[src/rtl/uart_pkg.sv]
// Shared UART definitions: receiver/transmitter state encoding, parity-mode
// constants and the counter-width helper.
package uart_pkg;

  typedef enum logic [2:0] {
    ST_IDLE,
    ST_START,
    ST_DATA,
    ST_CHECK,
    ST_STOP
  } uart_state_e;

  localparam logic [31:0] PAR_NONE = "None";
  localparam logic [31:0] PAR_ODD  = {8'h00, "Odd"};
  localparam logic [31:0] PAR_EVEN = "Even";

  // Bits needed to hold values 0..value-1, never less than one.
  function automatic int uart_log2(input int value);
    int w;
    w = 1;
    while ((1 << w) < value) w++;
    return w;
  endfunction

endpackage

[src/rtl/uart_rx_sync.sv]
// Two-flop synchronizer, falling-edge detector and bit-value decision for uart_rx.
// Optional macro UART_RX_MAJORITY_EN: 2-of-3 vote around the decision cycle.
module uart_rx_sync (
  input  logic i_clk,
  input  logic i_reset,
  input  logic i_rxd,
  output logic o_fall,
  output logic o_bit
);

  logic s1_q, s2_q, prev_q;

  always_ff @(posedge i_clk) begin
    if (i_reset) begin
      s1_q   <= 1'b1;
      s2_q   <= 1'b1;
      prev_q <= 1'b1;
    end else begin
      s1_q   <= i_rxd;
      s2_q   <= s1_q;
      prev_q <= s2_q;
    end
  end

  assign o_fall = prev_q & ~s2_q;

`ifdef UART_RX_MAJORITY_EN
  // s1_q already holds the value s2_q will show next cycle, so the vote over
  // counts HALF-1/HALF/HALF+1 is ready on the same cycle as the single sample.
  assign o_bit = (prev_q & s2_q) | (prev_q & s1_q) | (s2_q & s1_q);
`else
  assign o_bit = s2_q;
`endif

endmodule

[src/rtl/uart_rx.sv]
// UART receiver: configurable data/parity/stop framing, one-cycle o_valid strobe.
// Optional macro UART_RX_MAJORITY_EN selects majority-vote bit sampling.
module uart_rx
  import uart_pkg::*;
#(
  parameter logic [31:0] CHECK_BIT = PAR_NONE,
  parameter int          BPS       = 115200,
  parameter int          CLK       = 25_000_000,
  parameter int          DATA_BIT  = 8,
  parameter int          STOP_BIT  = 1
) (
  input  logic                i_clk,
  input  logic                i_reset,
  input  logic                i_rxd,
  output logic [DATA_BIT-1:0] o_data,
  output logic                o_valid,
  output logic                o_check_err,
  output logic                o_frame_err
);

  localparam int BIT_CNT = CLK / BPS;
  localparam int HALF    = BIT_CNT / 2;
  localparam int CW      = uart_log2(BIT_CNT);
  localparam int IW      = uart_log2((DATA_BIT > STOP_BIT) ? DATA_BIT : STOP_BIT);

  localparam logic [CW-1:0] HALF_C  = CW'(HALF);
  localparam logic [CW-1:0] LAST_C  = CW'(BIT_CNT - 1);
  localparam logic [IW-1:0] DLAST_C = IW'(DATA_BIT - 1);
  localparam logic [IW-1:0] SLAST_C = IW'(STOP_BIT - 1);
  localparam bit HAS_PAR = (CHECK_BIT != PAR_NONE);
  localparam bit IS_ODD  = (CHECK_BIT == PAR_ODD);

  uart_state_e         state_q, state_d;
  logic [CW-1:0]       cnt_q, cnt_d;
  logic [IW-1:0]       idx_q, idx_d;
  logic [DATA_BIT-1:0] sh_q, sh_d;
  logic                perr_q, perr_d, ferr_q, ferr_d;
  logic [DATA_BIT-1:0] data_q, data_d;
  logic                valid_q, valid_d, chk_q, chk_d, frm_q, frm_d;
  logic                fall, rx_bit, par_x;

  uart_rx_sync u_sync (
    .i_clk   (i_clk),
    .i_reset (i_reset),
    .i_rxd   (i_rxd),
    .o_fall  (fall),
    .o_bit   (rx_bit)
  );

  assign par_x = (^sh_q) ^ rx_bit;

  always_comb begin
    state_d = state_q;
    cnt_d   = cnt_q + CW'(1);
    idx_d   = idx_q;
    sh_d    = sh_q;
    perr_d  = perr_q;
    ferr_d  = ferr_q;
    data_d  = data_q;
    valid_d = 1'b0;
    chk_d   = chk_q;
    frm_d   = frm_q;
    case (state_q)
      ST_IDLE: begin
        cnt_d = '0;
        if (fall) begin
          state_d = ST_START;
          idx_d   = '0;
          perr_d  = 1'b0;
          ferr_d  = 1'b0;
        end
      end
      ST_START: if (cnt_q == HALF_C) begin
        cnt_d   = '0;
        state_d = rx_bit ? ST_IDLE : ST_DATA;
      end
      ST_DATA: if (cnt_q == LAST_C) begin
        cnt_d = '0;
        sh_d  = {rx_bit, sh_q[DATA_BIT-1:1]};
        if (idx_q == DLAST_C) begin
          idx_d   = '0;
          state_d = HAS_PAR ? ST_CHECK : ST_STOP;
        end else begin
          idx_d = idx_q + IW'(1);
        end
      end
      ST_CHECK: if (cnt_q == LAST_C) begin
        cnt_d   = '0;
        perr_d  = IS_ODD ? ~par_x : par_x;
        state_d = ST_STOP;
      end
      ST_STOP: if (cnt_q == LAST_C) begin
        cnt_d  = '0;
        ferr_d = ferr_q | ~rx_bit;
        // Leave at mid-stop-bit so an immediately following start edge is seen.
        if (idx_q == SLAST_C) begin
          valid_d = 1'b1;
          data_d  = sh_q;
          chk_d   = perr_q;
          frm_d   = ferr_q | ~rx_bit;
          state_d = ST_IDLE;
        end else begin
          idx_d = idx_q + IW'(1);
        end
      end
      default: state_d = ST_IDLE;
    endcase
  end

  always_ff @(posedge i_clk) begin
    if (i_reset) begin
      state_q <= ST_IDLE;
      cnt_q   <= '0;
      idx_q   <= '0;
      sh_q    <= '0;
      perr_q  <= 1'b0;
      ferr_q  <= 1'b0;
      data_q  <= '0;
      valid_q <= 1'b0;
      chk_q   <= 1'b0;
      frm_q   <= 1'b0;
    end else begin
      state_q <= state_d;
      cnt_q   <= cnt_d;
      idx_q   <= idx_d;
      sh_q    <= sh_d;
      perr_q  <= perr_d;
      ferr_q  <= ferr_d;
      data_q  <= data_d;
      valid_q <= valid_d;
      chk_q   <= chk_d;
      frm_q   <= frm_d;
    end
  end

  assign o_data      = data_q;
  assign o_valid     = valid_q;
  assign o_check_err = chk_q;
  assign o_frame_err = frm_q;

endmodule

[config.mk]
export PLATFORM = asap7
export DESIGN_NAME = uart_rx
export DESIGN_NICKNAME = d
export VERILOG_FILES = /design/src/rtl/uart_pkg.sv /design/src/rtl/uart_rx_sync.sv /design/src/rtl/uart_rx.sv
export SDC_FILE = /design/constraint.sdc
export NUM_CORES = 1
export LEC_CHECK = 0
export BUFFER_PORTS_ARGS = -buffer_cell BUFx2_ASAP7_75t_R
export CORE_MARGIN = 1
export CORE_UTILIZATION = 62
export CORNER = WC
export CTS_BUF_LIST = BUFx2_ASAP7_75t_R
export DETAILED_ROUTE_END_ITERATION = 10
export PLACE_DENSITY = 0.83
export SETUP_SLACK_MARGIN = 5.0
export SYNTH_ARGS = -nofsm -noshare
export SYNTH_HDL_FRONTEND = slang
export SYNTH_SLANG_ARGS = --single-unit
[constraint.sdc]
# times in ps, capacitances in fF
create_clock -name i_clk -period 458 [get_ports i_clk]
set_input_delay 91.6 -clock i_clk [delete_from_list [all_inputs] [get_ports i_clk]]
set_output_delay 91.6 -clock i_clk [all_outputs]
set_load 2 [all_outputs]
==> results of run 1 <==
-- report_power, final --
part	internal, µW	switching (µW)	total [µW]
logic	2.17	3.03	5.50
clock network	10.6	26.3	37.0
registers	77.2	0.694	78.0
-- final cells by class --
cell class / count / area (µm²)
timing repair buffer: 16 / 1.17
multi-input combinational: 135 / 14.3
clock inverter: 3 / 0.204
inverter: 33 / 1.49
tap: 50 / 1.46
clock buffer: 5 / 0.365
sequential: 38 / 11.1
fill: 256 / 16.6
-- metrics by stage --
stage / setup slack [ps] / utilization [%] / instances
6_report: 22.7 / 64.3 / 280
3_5_place_dp: 26.6 / 63.1 / 272
3_3_place_gp: 37.0 / 63.1 / 272
5_1_grt: 12.9 / 64.3 / 280
2_1_floorplan: 42.5 / - / 235
4_1_cts: 22.6 / 64.3 / 280
-- synth_stat cells, drive strengths merged --
master  instances
OAI21           2
OR5             2
AOI211          1
AO22            1
NAND2          35
AO221           1
AO21            5
DFFHQN         38
AND4            4
AOI21           1
AO32            1
INV            33
BUF            29
OR2             5
OA21            9
NOR2            3
XNOR2           8
OA211          19
NAND3           1
OR3             9
XOR2            2
AND3           15
NOR3            1
AND2           10
-- per-layer routing --
layer	GRT usage [%]	share of wire, %
M2	14.8	43
M3	11.9	46
M4	2.73	7.6
M5	2.75	3.1
M6	0	0
M7	0	0
-- how the worst min path moves through the flow --
stage,start,endpoint,cells past startpoint
6_report,i_reset,perr_q,2
5_1_grt,i_reset,perr_q,2
4_1_cts,i_reset,perr_q,2
3_5_place_dp,u_sync.s1_q,u_sync.o_bit,1
3_3_place_gp,u_sync.s1_q,u_sync.o_bit,1
2_1_floorplan,u_sync.s1_q,u_sync.o_bit,1
-- critical path: stages, from the launching register on --
cell and delay (ps):
DFFHQNx1 120, OR3x1 72, OR2x2 48, OR3x1 57
OR2x2 44, XOR2x2 51, AND2x4 26
-- state kept, by name, indices dropped and copies added (netlist names), 3 cells and up --
name	count
cnt_q	8
idx_q	3
o_data	8
sh_q	8
state_q	3
-- cells by family after synthesis --
family	count (synthesis)	synth area share, %
flops	38	36.6
simple gates	85	26.8
xor+xnor	10	5.44
compound gates	40	14.8
buf+inv	62	16.3
==> summary.txt, run 1 <==
status: finished, final reports clean
hold buffer count at cts: 0
die height: 8.99 µm
root buffer cell: BUFx2
n_diodes: 0
M3 WL: 176 µm
Rel. slew slack: 61.9%
post-route cell area: 30.0 µm²
post-route ant nets: 0
max_cap viols: 0
syn_area_per_cell: 0.129 µm²
Clock transition at path regs: 59 ps
Area contributors post-synth: DFFHQNx1 37%, NAND2x1 9.5%, OA211x2 7.3%
post-CTS setup buffer count: 0
Mapped Cells: 235
M2 wire length: 166 µm
Worst Tran Pin Value: 122 ps
Worst VDD drop: 1.06 mV
total core area: 46.7 µm²
CP startpoint kind: register
Setup Total Neg Slack: 0 ps
final RePlAce weighted congestion: 0.495
I/O Buffers: 13
final setup fails: 0
die area: 80.8 µm²
CTS resizes: 0
share of layout cells above drive strength 1: 34.8%
Final Critical Period: 435 ps
drt pass-1 iters: 3
Initial Util: 64.9%
synthesized area: 30.3 µm²
DP HPWL: 284 µm
Pwr Total: 120 µW
Die X: 8.99 µm
RR Startpoint: cnt_q[0]
GRT Total Usage: 6.56%
Ports: 14
largest net degree at the start of global routing: 20
fin crit share: 95.0%
Yosys cell types: 34
unrepaired setup endpoints after global routing: false
Layout area overhead: -0.868%
register area share after synthesis: 36.6%
most common cell after layout, fill and taps aside: DFFHQNx1
WP data required: 520 ps
DRT iter0 DRCs: 54
wire per inst: 1.37 µm
Arrival @ worst endpoint: 497 ps
Worst setup endpoint: cnt_q[7]
largest area contributor in the netlist: DFFHQNx1
Crit Path Category: reg2reg
row cnt: 25
Num CTS Buffers: 5
vias after detailed routing: 1,677
pwr/cell area: 4010 nW/µm²
final-stage net count: 232
average vias per placed instance: 5.99
# DRC: 0
Crit. Startpoint: cnt_q[0]
M4 Routed Length: 29 µm
FF-to-FF End: cnt_q[7]
Setup crit end kind: register
Max Root-Sink Buffers: 2
FF+latch count, synth: 38
top-area cell type share of the netlist area: 36.6%
most frequent cells in the layout: 38 x DFFHQNx1, 33 x NAND2x1, 31 x INVx1, 21 x BUFx2, 19 x OA211x2
TritonCTS clock tree: done
clock latency on the worst-skew pair: 82 ps
final WL: 384 µm
max-slew violations: 0
first-pass GRT wire length: 658 µm
post-placement cell area: 29.5 µm²
H-tree levels: 2
WHS: 26.5 ps
Tightest Hold Check Type: in2reg
clk sinks: 38
Pleak: 0.410 µW
Yosys warnings: 1
grt ovf: 0
reg2reg path depth: 6
peak fanout along the critical path: 5
Max Fclk: 2300 MHz
R2R Setup Slk: 23 ps
final hold viol count: 0
Post-Syn Nets: 238
Setup Skew: 11.2 ps
vias in the first global route: 1,585
Note: power is estimated with default switching activity, not from simulation.
==> run 2, diff against run 1 <==
- CORE_UTILIZATION: 62 -> 66
- PLACE_DENSITY: 0.83 -> 0.87
- clock period: 458 -> 515 ps (I/O delays scaled with it)
==> summary.txt, run 2 (synthesized netlist as in run 1, its figures left out) <==
Num CTS Buffers: 5 (unchanged)
final-stage net count: 231 (-0.43%)
Initial Util: 69.8% (+4.9 points)
max-slew violations: 0 (unchanged)
most frequent cells in the layout: 38 x DFFHQNx1, 33 x NAND2x1, 31 x INVx1, 19 x OA211x2, 19 x BUFx2
Worst VDD drop: 0.974 mV (-8.5%)
max incr delay on CP: 119 ps (about the same)
reg2reg path depth: 6 (unchanged)
WP data required: 573 ps (+53 ps)
die height: 8.77 µm (-2.4%)
hold buffer count at cts: 0 (unchanged)
TritonCTS clock tree: done
CTS resizes: 0 (unchanged)
Worst Hold Endpoint: perr_q
fillcell total: 231 (-9.8%)
Worst Hold Depth: 2 (unchanged)
post-route ant nets: 0 (unchanged)
n_diodes: 0 (unchanged)
die area: 77.0 µm² (-4.7%)
Setup crit end kind: register
post-placement cell area: 29.4 µm² (-0.20%)
Clock transition at path regs: 54 ps (-4 ps)
row cnt: 24 (-4.0%)
post-CTS setup buffer count: 0 (unchanged)
Max Fclk: 2290 MHz (-0.13%)
DP Cell Count: 269 (-1.1%)
clk sinks: 38 (unchanged)
hold path start: i_reset
pwr/cell area: 3530 nW/µm² (-12%)
slowest CP cell: DFFHQNx1
RR Startpoint: cnt_q[0]
Layout area overhead: -1.30%
max_cap viols: 0 (unchanged)
I/O Buffers: 13 (unchanged)
final setup fails: 0 (unchanged)
final RePlAce weighted congestion: 0.503 (+1.6%)
wire per inst: 1.42 µm (+3.8%)
DRT iter0 DRCs: 21 (-61%)
final hold viol count: 0 (unchanged)
unrepaired setup endpoints after global routing: false
first-pass GRT wire length: 702 µm (+6.7%)
vias after detailed routing: 1,749 (+4.3%)
final core utilization: 68.9% (+4.5 points)
Pleak: 0.409 µW (-0.18%)
total core area: 43.4 µm² (-7.0%)
final WL: 393 µm (+2.3%)
peak fanout along the critical path: 5 (unchanged)
non-filler cells, final: 276 (-1.4%)
Final Critical Period: 436 ps (+0.565 ps)
Ports: 14 (unchanged)
GRT Total Usage: 6.89% (+0.33 points)
# DRC: 0 (unchanged)
WHS: 42.8 ps (+16.3 ps)
most common cell after layout, fill and taps aside: DFFHQNx1
CP startpoint kind: register
share of layout cells above drive strength 1: 34.2% (-0.57 points)
crit-path cells: OR3x1 > OR2x2 > OR3x1 > OR2x2 > XOR2x2 > AND2x4
Arrival @ worst endpoint: 494 ps (-3 ps)
Setup Skew: 8.70 ps (-2.54 ps)
H-tree levels: 2 (unchanged)
root buffer cell: BUFx2
drt pass-1 iters: 2 (-1)
Tightest Hold Check Type: in2reg
DP HPWL: 287 µm (+0.84%)
clock latency on the worst-skew pair: 79 ps (-3 ps)
average vias per placed instance: 6.34 (+5.8%)
status: finished, final reports clean
Worst Tran Pin Value: 140 ps (+18.2 ps)
Max Root-Sink Buffers: 2 (unchanged)
fin crit share: 84.6% (-10 points)
Rel. slew slack: 56.2% (-5.7 points)
Die X: 8.77 µm (-2.4%)
largest net degree at the start of global routing: 20 (unchanged)
R2R Setup Slk: 79 ps (+56 ps)
Crit Path Category: reg2reg
Setup Total Neg Slack: 0 ps (unchanged)
FF-to-FF End: cnt_q[7]
post-route cell area: 29.9 µm² (-0.44%)
grt ovf: 0 (unchanged)
vias in the first global route: 1,676 (+5.7%)
-- run 2: changes by cell type in the layout (fill, tap and decap cells not counted), sizes merged --
cell / delta
BUF: -1
INV: -1
-- run 2: area by class of cell --
cell class                 count  area, µm²  share of cell area [%]
tap                           48       1.40                    4.68
timing repair buffer          15       1.17                    3.90
sequential                    38       11.1                    37.1
clock inverter                 2      0.131                   0.439
clock buffer                   5      0.365                    1.22
inverter                      33       1.49                    4.98
multi-input combinational    135       14.3                    47.7
-- run 2: through the flow --
stage	setup slack (ps)	power, µW
global placement	93.9	77.4
CTS	78.5	106
floorplan	99.5	76.8
global route	63.4	108
detailed placement	88.7	77.4
finish	79.1	105
-- run 2: routing by layer --
metal,wire length [µm],vias up,global-route usage (%)
M1,-,728,-
M2,161,945,15.5
M3,191,64,12.9
M4,29,12,2.90
M5,10,0,2.36
M6,0,0,0
M7,0,-,0
-- run 2: worst max-delay path, delay by kind of cell (launching register included) --
kind / cells / cell delay [ps]
DFF: 1 / 119
xor gates and xnor gates: 1 / 51
and+or+nand+nor: 5 / 245
-- run 2: how the worst max path moves through the flow --
| stage | from | endpoint | slack [ps] | depth (start not counted) |
|---|---|---|---|---|
| 2_1_floorplan | cnt_q[0] | cnt_q[7] | 99 | 6 |
| 3_3_place_gp | cnt_q[0] | cnt_q[7] | 94 | 6 |
| 3_5_place_dp | cnt_q[0] | cnt_q[7] | 89 | 6 |
| 4_1_cts | cnt_q[0] | cnt_q[7] | 79 | 6 |
| 5_1_grt | cnt_q[0] | cnt_q[7] | 63 | 6 |
| 6_report | cnt_q[0] | cnt_q[7] | 79 | 6 |
-- run 2: where the power goes --
| group | total [µW] | switching, µW | internal, µW |
|---|---|---|---|
| clock network | 31.0 | 22.1 | 8.90 |
| logic | 5.08 | 2.72 | 2.06 |
| registers | 69.4 | 0.628 | 68.6 |
